==> config.mk <==
export PLATFORM = ihp-sg13g2
export DESIGN_NAME = graphics_sequencer
export DESIGN_NICKNAME = d
export VERILOG_FILES = /design/src/rtl/graphics_sequencer.sv
export SDC_FILE = /design/constraint.sdc
export NUM_CORES = 1
export LEC_CHECK = 0
export ABC_AREA = 0
export BUFFER_PORTS_ARGS = -buffer_cell sg13g2_buf_1
export CAP_MARGIN = 20
export CORE_MARGIN = 22
export CORE_UTILIZATION = 30
export CTS_BUF_LIST = sg13g2_buf_4 sg13g2_buf_8
export DETAILED_ROUTE_END_ITERATION = 8
export RECOVER_POWER = 25
export SETUP_SLACK_MARGIN = 0.15
export SYNTH_ARGS = -nofsm -noshare
export SYNTH_HDL_FRONTEND = slang
export SYNTH_SLANG_ARGS = --single-unit
==> constraint.sdc <==
create_clock -name clk -period 3.2 [get_ports clk]
set_clock_uncertainty 0.05 [all_clocks]
set_input_delay 0.16 -clock clk [delete_from_list [all_inputs] [get_ports clk]]
set_output_delay 0.16 -clock clk [all_outputs]
set_load 0.01 [all_outputs]
==> src/rtl/graphics_sequencer.sv <==
// Per-frame graphics sequencer: optional fill, wrapped multi-line text, then the plot logic.
// Optional cursor glyph after the text when GRAPHICS_SEQUENCER_CURSOR_EN is defined.
module graphics_sequencer #(
    parameter int SYMBOL_WIDTH      = 7,
    parameter int HOR_ACTIVE_PIXELS = 640,
    parameter int VER_ACTIVE_PIXELS = 480,
    parameter int GLYPH_ADVANCE     = 15,
    parameter int LINE_HEIGHT       = 20,
    parameter int TEXT_ORIGIN_X     = 0,
    parameter int TEXT_ORIGIN_Y     = 440,
    parameter int MAX_LINES         = 2,
`ifdef GRAPHICS_SEQUENCER_CURSOR_EN
    parameter int CURSOR_GLYPH      = 95,
`endif
    parameter int NEWLINE_CODE      = 10,
    localparam int X_WIDTH          = $clog2(HOR_ACTIVE_PIXELS),
    localparam int Y_WIDTH          = $clog2(VER_ACTIVE_PIXELS)
) (
    input  logic                    clk,
    input  logic                    rst_n,
    input  logic                    swap,
    input  logic                    fill_en,
    output logic                    visible_iter_start,
    output logic                    iter_en,
    input  logic [SYMBOL_WIDTH-1:0] symbol,
    input  logic                    symbol_valid,
    output logic                    logic_start,
    input  logic                    logic_ready,
    input  logic                    logic_symbol_iter_en,
    output logic                    fill_drawer_start,
    input  logic                    fill_drawer_ready,
    output logic                    symbol_drawer_start,
    input  logic                    symbol_drawer_ready,
    output logic [X_WIDTH-1:0]      symbol_drawer_x,
    output logic [Y_WIDTH-1:0]      symbol_drawer_y,
    output logic [SYMBOL_WIDTH-1:0] symbol_drawer_glyph,
    output logic                    busy,
    output logic                    text_overflow
);
    localparam int LW = $clog2(MAX_LINES + 1);
    localparam logic [LW-1:0]           LAST_LINE = LW'(MAX_LINES);
    localparam logic [X_WIDTH:0]        X_ADV     = (X_WIDTH+1)'(GLYPH_ADVANCE);
    localparam logic [X_WIDTH:0]        X_WRAP    = (X_WIDTH+1)'(HOR_ACTIVE_PIXELS - GLYPH_ADVANCE);
    localparam logic [X_WIDTH-1:0]      X_ORG     = X_WIDTH'(TEXT_ORIGIN_X);
    localparam logic [Y_WIDTH-1:0]      Y_ORG     = Y_WIDTH'(TEXT_ORIGIN_Y);
    localparam logic [Y_WIDTH-1:0]      Y_STEP    = Y_WIDTH'(LINE_HEIGHT);
    localparam logic [SYMBOL_WIDTH-1:0] NL_CODE   = SYMBOL_WIDTH'(NEWLINE_CODE);
`ifdef GRAPHICS_SEQUENCER_CURSOR_EN
    localparam logic [SYMBOL_WIDTH-1:0] CUR_CODE  = SYMBOL_WIDTH'(CURSOR_GLYPH);
`endif

    typedef enum logic [3:0] {
        IDLE, FILL_START, FILL_W1, FILL_W2, ITER_START, ITER_NEXT,
        DRAW_START, DRAW_W1, DRAW_W2, LOGIC_START, LOGIC_W1, LOGIC_W2
`ifdef GRAPHICS_SEQUENCER_CURSOR_EN
        , CUR_START, CUR_W1, CUR_W2
`endif
    } state_t;

    state_t                  state, state_next;
    logic [X_WIDTH-1:0]      x;
    logic [Y_WIDTH-1:0]      y;
    logic [SYMBOL_WIDTH-1:0] glyph;
    logic [LW-1:0]           line;
    logic [X_WIDTH:0]        x_adv;
    logic                    lines_full;

    assign x_adv               = {1'b0, x} + X_ADV;
    assign lines_full          = (line >= LAST_LINE);
    assign busy                = (state != IDLE);
    assign symbol_drawer_x     = x;
    assign symbol_drawer_y     = y;
    assign symbol_drawer_glyph = glyph;

    always_ff @(posedge clk or negedge rst_n) begin
        if (!rst_n) begin
            state         <= IDLE;
            x             <= X_ORG;
            y             <= Y_ORG;
            glyph         <= '0;
            line          <= '0;
            text_overflow <= 1'b0;
        end else begin
            state <= state_next;
            case (state)
                IDLE: if (swap) begin
                    text_overflow <= 1'b0;
                    line          <= '0;
                    x             <= X_ORG;
                    y             <= Y_ORG;
                end
                ITER_START, ITER_NEXT: if (symbol_valid) begin
                    if (symbol == '0) begin
`ifdef GRAPHICS_SEQUENCER_CURSOR_EN
                        glyph <= CUR_CODE;
`endif
                    end else if (symbol == NL_CODE) begin
                        x <= X_ORG;
                        if (!lines_full) begin
                            line <= line + 1'b1;
                            y    <= y + Y_STEP;
                        end
                    end else if (lines_full) begin
                        text_overflow <= 1'b1;
                    end else begin
                        glyph <= symbol;
                    end
                end
                // Pen advances only once the drawer has accepted the glyph, so x/y hold during the draw.
                DRAW_W2: if (symbol_drawer_ready) begin
                    if (x_adv > X_WRAP) begin
                        x <= X_ORG;
                        if (!lines_full) begin
                            line <= line + 1'b1;
                            y    <= y + Y_STEP;
                        end
                    end else begin
                        x <= x_adv[X_WIDTH-1:0];
                    end
                end
                default: ;
            endcase
        end
    end

    always_comb begin
        state_next          = state;
        visible_iter_start  = 1'b0;
        iter_en             = logic_symbol_iter_en;
        logic_start         = 1'b0;
        fill_drawer_start   = 1'b0;
        symbol_drawer_start = 1'b0;
        case (state)
            IDLE:        if (swap) state_next = fill_en ? FILL_START : ITER_START;
            FILL_START: begin
                fill_drawer_start = 1'b1;
                state_next        = FILL_W1;
            end
            FILL_W1:     state_next = FILL_W2;
            FILL_W2:     if (fill_drawer_ready) state_next = ITER_START;
            ITER_START, ITER_NEXT: begin
                visible_iter_start = (state == ITER_START);
                iter_en            = logic_symbol_iter_en | ~symbol_valid;
                state_next         = ITER_NEXT;
                if (symbol_valid) begin
                    if (symbol == '0) begin
`ifdef GRAPHICS_SEQUENCER_CURSOR_EN
                        state_next = lines_full ? LOGIC_START : CUR_START;
`else
                        state_next = LOGIC_START;
`endif
                    end else if (symbol != NL_CODE && !lines_full) begin
                        state_next = DRAW_START;
                    end
                end
            end
            DRAW_START: begin
                symbol_drawer_start = 1'b1;
                state_next          = DRAW_W1;
            end
            DRAW_W1:     state_next = DRAW_W2;
            DRAW_W2:     if (symbol_drawer_ready) state_next = ITER_NEXT;
`ifdef GRAPHICS_SEQUENCER_CURSOR_EN
            CUR_START: begin
                symbol_drawer_start = 1'b1;
                state_next          = CUR_W1;
            end
            CUR_W1:      state_next = CUR_W2;
            CUR_W2:      if (symbol_drawer_ready) state_next = LOGIC_START;
`endif
            LOGIC_START: begin
                logic_start = 1'b1;
                state_next  = LOGIC_W1;
            end
            LOGIC_W1:    state_next = LOGIC_W2;
            LOGIC_W2:    if (logic_ready) state_next = IDLE;
            default:     state_next = IDLE;
        endcase
    end
endmodule
# After elaboration in Yosys (flattened, before gate mapping)
# Cells that the tools add are included.
# word_totals
register_bits,33
input_bits,16
out_inout_bits,33
word_cells,95
# op_classes
add_sub_neg,3
n_lt_le_gt_ge,2
eq_ne,23
n_mux,43
bitwise,5
reduce_logical,13
# op_table
operator,count
2-to-1 mux 9 bit,7
2-to-1 mux 10 bit,6
case mux 4 bit (11 select lines),1
case mux 10 bit (3 select lines),1
case mux 9 bit (3 select lines),1
2-to-1 mux 4 bit,6
!= test 2 bit (second input constant),10
== test 4 x 3 -> 1 bit (second input constant),4
== test 4 bit (second input constant),4
2-to-1 mux 2 bit,8
AND reduction 6 bit,2
adder 10 x 4 -> 11 bit (second input constant),1
greater-than comparator 11 x 10 -> 1 bit (second input constant),1
2-to-1 mux 1 bit,10
adder 9 x 5 -> 9 bit (second input constant),1
== test 4 x 2 -> 1 bit (second input constant),2
== test 7 x 4 -> 1 bit (second input constant),1
zero test 7 bit,1
!= test 7 x 4 -> 1 bit (second input constant),1
AND reduction 7 bit,1
case mux 2 bit (3 select lines),1
AND reduction 5 bit,1
== test 4 x 1 -> 1 bit (second input constant),1
zero test 4 bit,1
other kinds (13),16

# Logic depth before layout (Yosys ltp)
# Gate-level depths: netlist of the first run.
# depth
word_depth,7
depth_mapped,8
depth_no_buf,5

# Worst setup path after synthesis of the first run
# Ideal clock, no wire load.
# synth_timing
path_type,register -> register
start,register x[1] (netlist: symbol_drawer_x[1])
end,register y[8] (netlist: symbol_drawer_y[8])
setup_time_ps,123
arrival_ps,1040
required_time_ps,3027
setup_slack_ps,1987
stages_incl_launch_ff,8
path_buffers,2
synth_period_minus_slack_ps,1213
cell_sequence,dfrbpq_1 a21oi_1 a221oi_1 nand2b_1 buf_8 buf_2 and3_1 o21ai_1
# synth_via
elab_chain_cells,4
# synth_rtl
element,line_no,rtl
from (decl),61,logic [X_WIDTH-1:0] x;
from (signal assigned),118,x <= x_adv[X_WIDTH-1:0];
adder 10 x 4 -> 11 bit,68,"assign x_adv = {1'b0, x} + X_ADV;"
greater-than comparator 11 x 10 -> 1 bit,111,if (x_adv > X_WRAP) begin
!= test 2 bit (no line),n/a,
AND reduction 7 bit (no line),n/a,
to (signal assigned),101,y <= y + Y_STEP;
to (signal assigned),115,y <= y + Y_STEP;
to (decl),62,logic [Y_WIDTH-1:0] y;
# Every way passes these cells.
# A chain may end at the register's enable or synchronous reset.

# Final worst setup path of the first run
# layout_timing
start,register state[3]
end,register y[6] (netlist: symbol_drawer_y[6])
# layout_via
elab_chain_cells,4
word_cells_on_any_way,14
classes_between,eq/ne: 9; mux: 1; reduce/logical: 4
# layout_rtl
element,line_no,rtl
from (decl),60,"state_t state, state_next;"
from (signal assigned),84,state <= state_next;
== test 4 x 3 -> 1 bit,85,case (state)
OR reduction 2 bit,85,
!= test 2 bit (no line) or nonzero test 3 bit (tied branches),n/a,
AND reduction 7 bit (no line),n/a,
# Parallel ways exist; a longest one is shown, timed or not.

==> results of run 1 <==
[cells in the final DEF, fill, tap and decap left out]
cell and instances:
mux2_2 1, xnor2_1 2, buf_1 62, mux2_1 11
nor4_2 1, nand2b_1 10, a22oi_1 3, and3_1 9
nor4_1 5, nand4_1 8, nor2_1 12, nand3_1 12
a221oi_1 4, nor2_2 1, inv_1 21, nor2b_2 2
and2_1 5, nor2b_1 4, nand2_1 12, buf_4 9
or2_1 2, dfrbpq_1 31, a21oi_1 8, o21ai_1 23
a21o_1 11, and4_1 4, tielo 2, nor3_1 6
[area by class of cell]
class                           count  area share [%]
Multi-Input combinational cell    156           42.70
Timing Repair Buffer               62           11.57
Clock inverter                      1          0.1400
Tie cell                            2          0.3733
Clock buffer                        9           3.360
Inverter                           20           2.800
Sequential cell                    31           39.06
[registers in the layout, summed over array words and instances (netlist names)]
| name | cells |
|---|---|
| line | 2 |
| state | 4 |
| symbol_drawer_glyph | 7 |
| symbol_drawer_x | 10 |
| symbol_drawer_y | 7 |
| text_overflow | 1 |
[metal layers]
layer | vias to the layer above | routed length [um] | track usage, %
Metal1 | 917 | - | -
Metal2 | 766 | 3672 | 10.18
Metal5 | - | 0 | 0
Metal4 | 0 | 91 | 0
Metal3 | 25 | 3309 | 7.181
[worst min-delay path by stage]
stage                  start                endpoint  slack (ns)
6_report               rst_n      symbol_drawer_x[9]        0.10
5_1_grt            symbol[4]  symbol_drawer_glyph[4]        0.09
4_1_cts            symbol[4]  symbol_drawer_glyph[4]         0.1
3_5_place_dp   text_overflow           text_overflow        0.23
3_3_place_gp   text_overflow           text_overflow        0.23
2_1_floorplan          rst_n                 line[0]        0.21
[through the flow]
stage / std cells / area, um2
2_1_floorplan: 223 / 3498
3_3_place_gp: 271 / 3752
3_5_place_dp: 271 / 3752
4_1_cts: 281 / 3888
5_1_grt: 281 / 3888
6_report: 281 / 3888
[worst max-delay path, cell delays in order (launching register included)]
cell,delay (ns)
dfrbpq_1,0.24
buf_1,0.16
nand2b_1,0.16
and2_1,0.11
a221oi_1,0.25
buf_1,0.19
buf_1,0.16
buf_1,0.16
nand4_1,0.14
o21ai_1,0.06
[cell families (layout without fill, tap and decap cells)]
logic type      count (synthesis)  after routing  synth area share (%)
buf+inv                        34             92                 8.732
mux                            12             12                 6.289
flops                          31             31                 43.50
simple gates                   93             93                 25.78
xor+xnor                        2              2                0.8316
compound gates                 49             49                 14.65
other cells                     1              2                0.2079
[power by group]
part | switching [mW] | internal (mW)
Clock | 0.0933 | 0.104
Combinational | 0.312 | 0.228
Sequential | 0.0595 | 0.692
Total | 0.465 | 1.02
==> flow_metrics.env, run 1 <==
export IMPL_drt_pass1_iter_count=4
export IMPL_io_buffers=46
export IMPL_synth_top_area_share_pct=43.50
export IMPL_via_per_inst=6.078
export IMPL_finish_utilization_pct=34.17
export IMPL_grt_total_usage_pct=4.255
export IMPL_overflow=0
export IMPL_reg2reg_to="symbol_drawer_y[6]"
export IMPL_synth_cells=222
export IMPL_yosysMostFrequentCell="dfrbpq_1"
export IMPL_postCtsHoldBufs=0
export IMPL_slew_violations=0
export IMPL_multi_input_area_um2=1660
export IMPL_cts_root_buf="buf_4"
export IMPL_core_um2=11380
export IMPL_fin_setup_tns_ns=0
export IMPL_nFillCells=768
export IMPL_die_h_um=151.9
export IMPL_critical_path_required_ns=3.25
export IMPL_ir_drop_uv=2935
export IMPL_slew_headroom_pct=75.68
export IMPL_crit_path_end="symbol_drawer_y[6]"
export IMPL_maxCapViolCount=0
export IMPL_cts_resized=0
export IMPL_n_tap_cell=0
export IMPL_drt_iter0_drc=78
export IMPL_fin_hold_ws_ns=0.1046
export IMPL_initial_core_util_pct=30.68
export IMPL_p_leak_nw=478.9
export IMPL_die_w_um=151.9
export IMPL_grt_pass1_wl_um=10990
export IMPL_max_freq_mhz=559.1
export IMPL_num_vias=1708
export IMPL_synthTopCellsByCount="31 x dfrbpq_1, 23 x o21ai_1, 20 x inv_1"
export IMPL_die_area_um2=23060
export IMPL_ys_ff_latch=31
export IMPL_layout_setup_ws_ns=1.411
export IMPL_clk_pin_slew_ns=0.04
export IMPL_synthDistinctLibCells=30
export IMPL_ant_nets=0
export IMPL_setup_viol=0
export IMPL_critPathArrivalTime_ns=1.84
export IMPL_hold_viol_final=0
export IMPL_hp_class="in2async"
export IMPL_drive_gt1_share_pct=4.982
export IMPL_grt_max_degree=9
export IMPL_r2r_start="state[3]"
export IMPL_drv_fanout=0
export IMPL_rsz0062_at_grt="false"
export IMPL_synth_top_cell_by_area="dfrbpq_1"
export IMPL_clockBufferDepth=2
export IMPL_ys_warn_count=1
export IMPL_r2r_setup_slack_ns=1.41
export IMPL_post_route_period_util_pct=55.89
export IMPL_status="finished, final reports clean"
export IMPL_fin_crit_ns=1.789
export IMPL_dp_slack_ns=1.419
export IMPL_cp_startpoint="state[3]"
export IMPL_diodes=0
export IMPL_clock_latency_ns=0.23
export IMPL_cts_max_level=3
export IMPL_nets=298
export IMPL_cp_end_kind="flop"
export IMPL_crit_type="reg2reg"
export IMPL_seq_area_frac_synth_pct=43.50
export IMPL_cts_num_sinks=31
export IMPL_worstRegToRegCells=9
export IMPL_ff_latch_area_um2=1519
export IMPL_cp_max_fo=8
export IMPL_antenna_found_initial=0
export IMPL_place_hpwl_um=5643
export IMPL_tritoncts="done"
export IMPL_pin_count=49
export IMPL_syn_area_um2=3491
export IMPL_grt_pass1_vias=1768
export IMPL_syn2layout_area_growth_pct=11.38
export IMPL_power_mw=1.489
export IMPL_max_slew_worst_pin_slew_ns=0.6098
export IMPL_p_per_area_nw_per_um2=382.9
export IMPL_postCtsSetupBuffers=0
export IMPL_worstSetupStartpointType="flop"
export IMPL_place_gp_congestion=0.5243
export IMPL_ys_dominant_reg_cell="dfrbpq_1"
export IMPL_fp_row_count=28
export IMPL_cts_made_buffers=9
export IMPL_synth_area_leaders="dfrbpq_1 44%, o21ai_1 6.0%, mux2_1 5.7%, a21o_1 4.0%, buf_8 3.4%"
export IMPL_drcViolationCount=0
export IMPL_wire_per_inst_um=25.17
export IMPL_syn_area_per_cell_um2=15.72
export IMPL_wl_um=7073
Note: power is estimated with default switching activity, not from simulation.
==> run 2, diff against run 1 <==
==> constraint.sdc (replaced) <==
create_clock -name clk -period 1.5 [get_ports clk]
set_clock_uncertainty 0.05 [all_clocks]
set_input_delay 0.075 -clock clk [delete_from_list [all_inputs] [get_ports clk]]
set_output_delay 0.075 -clock clk [all_outputs]
set_load 0.01 [all_outputs]
==> flow_metrics.env, run 2 (synthesized netlist as in run 1, its figures left out) <==
export IMPL_worstRegToRegCells=7
export IMPL_critPathArrivalTime_ns=1.34
export IMPL_power_mw=3.283
export IMPL_max_slew_worst_pin_slew_ns=0.2896
export IMPL_syn2layout_area_growth_pct=17.31
export IMPL_ir_drop_uv=7654
export IMPL_largest_register_ffs=10
export IMPL_dp_cells=281
export IMPL_worstHoldStart="symbol[2]"
export IMPL_setup_viol=0
export IMPL_fin_crit_ns=1.288
export IMPL_clockBufferDepth=2
export IMPL_initial_core_util_pct=30.68
export IMPL_drt_pass1_iter_count=4
export IMPL_r2r_setup_slack_ns=0.23
export IMPL_place_gp_congestion=0.5238
export IMPL_grt_pass1_wl_um=10960
export IMPL_holdPathStages=2
export IMPL_grt_pass1_vias=1732
export IMPL_wire_per_inst_um=24.51
export IMPL_clock_latency_ns=0.22
export IMPL_drt_iter0_drc=77
export IMPL_fin_setup_tns_ns=0
export IMPL_drive_gt1_share_pct=9.333
export IMPL_core_um2=11380
export IMPL_crit_type="in2reg"
export IMPL_post_route_period_util_pct=85.88
export IMPL_cp_max_fo=7
export IMPL_reg2reg_to="symbol_drawer_x[6]"
export IMPL_die_h_um=151.9
export IMPL_num_vias=1812
export IMPL_final_common_cell="buf_1"
export IMPL_min_to="symbol_drawer_glyph[2]"
export IMPL_ant_nets=0
export IMPL_wl_um=7352
export IMPL_top_layer="Metal4"
export IMPL_overflow=0
export IMPL_critical_path_required_ns=1.56
export IMPL_diodes=0
export IMPL_io_buffers=46
export IMPL_fin_hold_ws_ns=0.02612
export IMPL_cp_end_kind="flop"
export IMPL_die_area_um2=23060
export IMPL_cpPeakStageDelay_ns=0.36
export IMPL_cp_slowest_cell="dlygate4sd3_1"
export IMPL_hold_viol_final=0
export IMPL_tritoncts="done"
export IMPL_drv_fanout=0
export IMPL_antenna_found_initial=0
export IMPL_p_per_area_nw_per_um2=801.8
export IMPL_via_per_inst=6.040
export IMPL_status="finished, final reports clean"
export IMPL_crit_chain="dlygate4sd3_1 -> buf_1 -> inv_1 -> nand4_1 -> a221oi_1 -> buf_2 -> buf_2 -> and4_1 -> a21o_1"
export IMPL_clk_pin_slew_ns=0.04
export IMPL_r2r_start="state[3]"
export IMPL_slew_violations=0
export IMPL_metal3_length_um=3296
export IMPL_worstSetupStartpointType="primary input"
export IMPL_wl_metal4_um=133
export IMPL_nets=317
export IMPL_crit_path_frequent_cell="buf_2"
export IMPL_n_tap_cell=0
export IMPL_stdcell_count=300
export IMPL_layout_common_cells="70 x buf_1, 30 x dfrbpq_1, 23 x o21ai_1, 21 x inv_1"
export IMPL_grt_total_usage_pct=4.272
export IMPL_cts_num_sinks=31
export IMPL_pin_count=49
export IMPL_fp_row_count=28
export IMPL_place_hpwl_um=5793
export IMPL_rsz0062_at_grt="true"
export IMPL_max_freq_mhz=776.3
export IMPL_drcViolationCount=0
export IMPL_grt_max_degree=9
export IMPL_cts_made_buffers=9
export IMPL_die_w_um=151.9
export IMPL_nFillCells=752
export IMPL_cts_max_level=3
export IMPL_routedLengthmetal2_um=3922
export IMPL_slew_headroom_pct=88.45
export IMPL_hp_class="in2reg"
export IMPL_maxCapViolCount=0
export IMPL_p_leak_nw=467.2
export IMPL_cts_root_buf="buf_4"
-- run 2: area by class of cell --
type	instances	area (um2)	share of cell area, %
Multi-Input combinational cell	156	1682	41.07
Timing Repair Buffer	81	633.2	15.46
Tie cell	2	14.52	0.3545
Clock inverter	1	5.443	0.1329
Sequential cell	31	1520	37.13
Inverter	20	108.9	2.658
Clock buffer	9	130.6	3.190
-- run 2: worst max path at each step --
stage                                   from                     end  slack (ns)
after floorplan           symbol_drawer_x[1]      symbol_drawer_y[8]        0.29
after CTS                          symbol[4]      symbol_drawer_x[2]        0.16
after global routing      symbol_drawer_x[3]      symbol_drawer_y[8]        0.15
after detailed placement            state[3]  symbol_drawer_glyph[5]        0.07
final                              symbol[4]      symbol_drawer_x[6]        0.21
after global placement              state[3]  symbol_drawer_glyph[5]        0.12
-- run 2: through the flow --
step | setup WS, ns | util, % | instance area (um2)
after floorplan | 0.2867 | - | 3498
after CTS | 0.1574 | 35.14 | 3999
after global placement | 0.1229 | 33.66 | 3830
after detailed placement | 0.06989 | 33.66 | 3830
after global routing | 0.1463 | 35.99 | 4095
final | 0.2118 | 35.99 | 4095
-- run 2: power by group --
part | internal, mW | switching, mW | total [mW]
clock | 0.221 | 0.190 | 0.411
sequential | 1.48 | 0.129 | 1.61
combinational | 0.568 | 0.698 | 1.27
-- run 2: repair_timing --
action | 4_1_cts | 5_1_grt
endpoints found under the setup margin | 7 | 14
gates resized for setup | 0 | 14
pin swaps | 1 | 3
setup buffers | 2 | 5
endpoints found under the hold margin | 1 | 1
hold buffers | 1 | 1
-- run 2: per-layer routing --
layer,vias up,GRT usage [%]
Metal3,26,6.853
Metal2,826,10.69
Metal5,-,0
Metal1,960,-
Metal4,0,0
-- run 2: critical path, delay by kind of cell --
kind / cells / cell delay, ns
buffers and inverters: 5 / 0.78
AND/OR/NAND/NOR: 2 / 0.27
AO/OA/AOI/OAI: 2 / 0.22
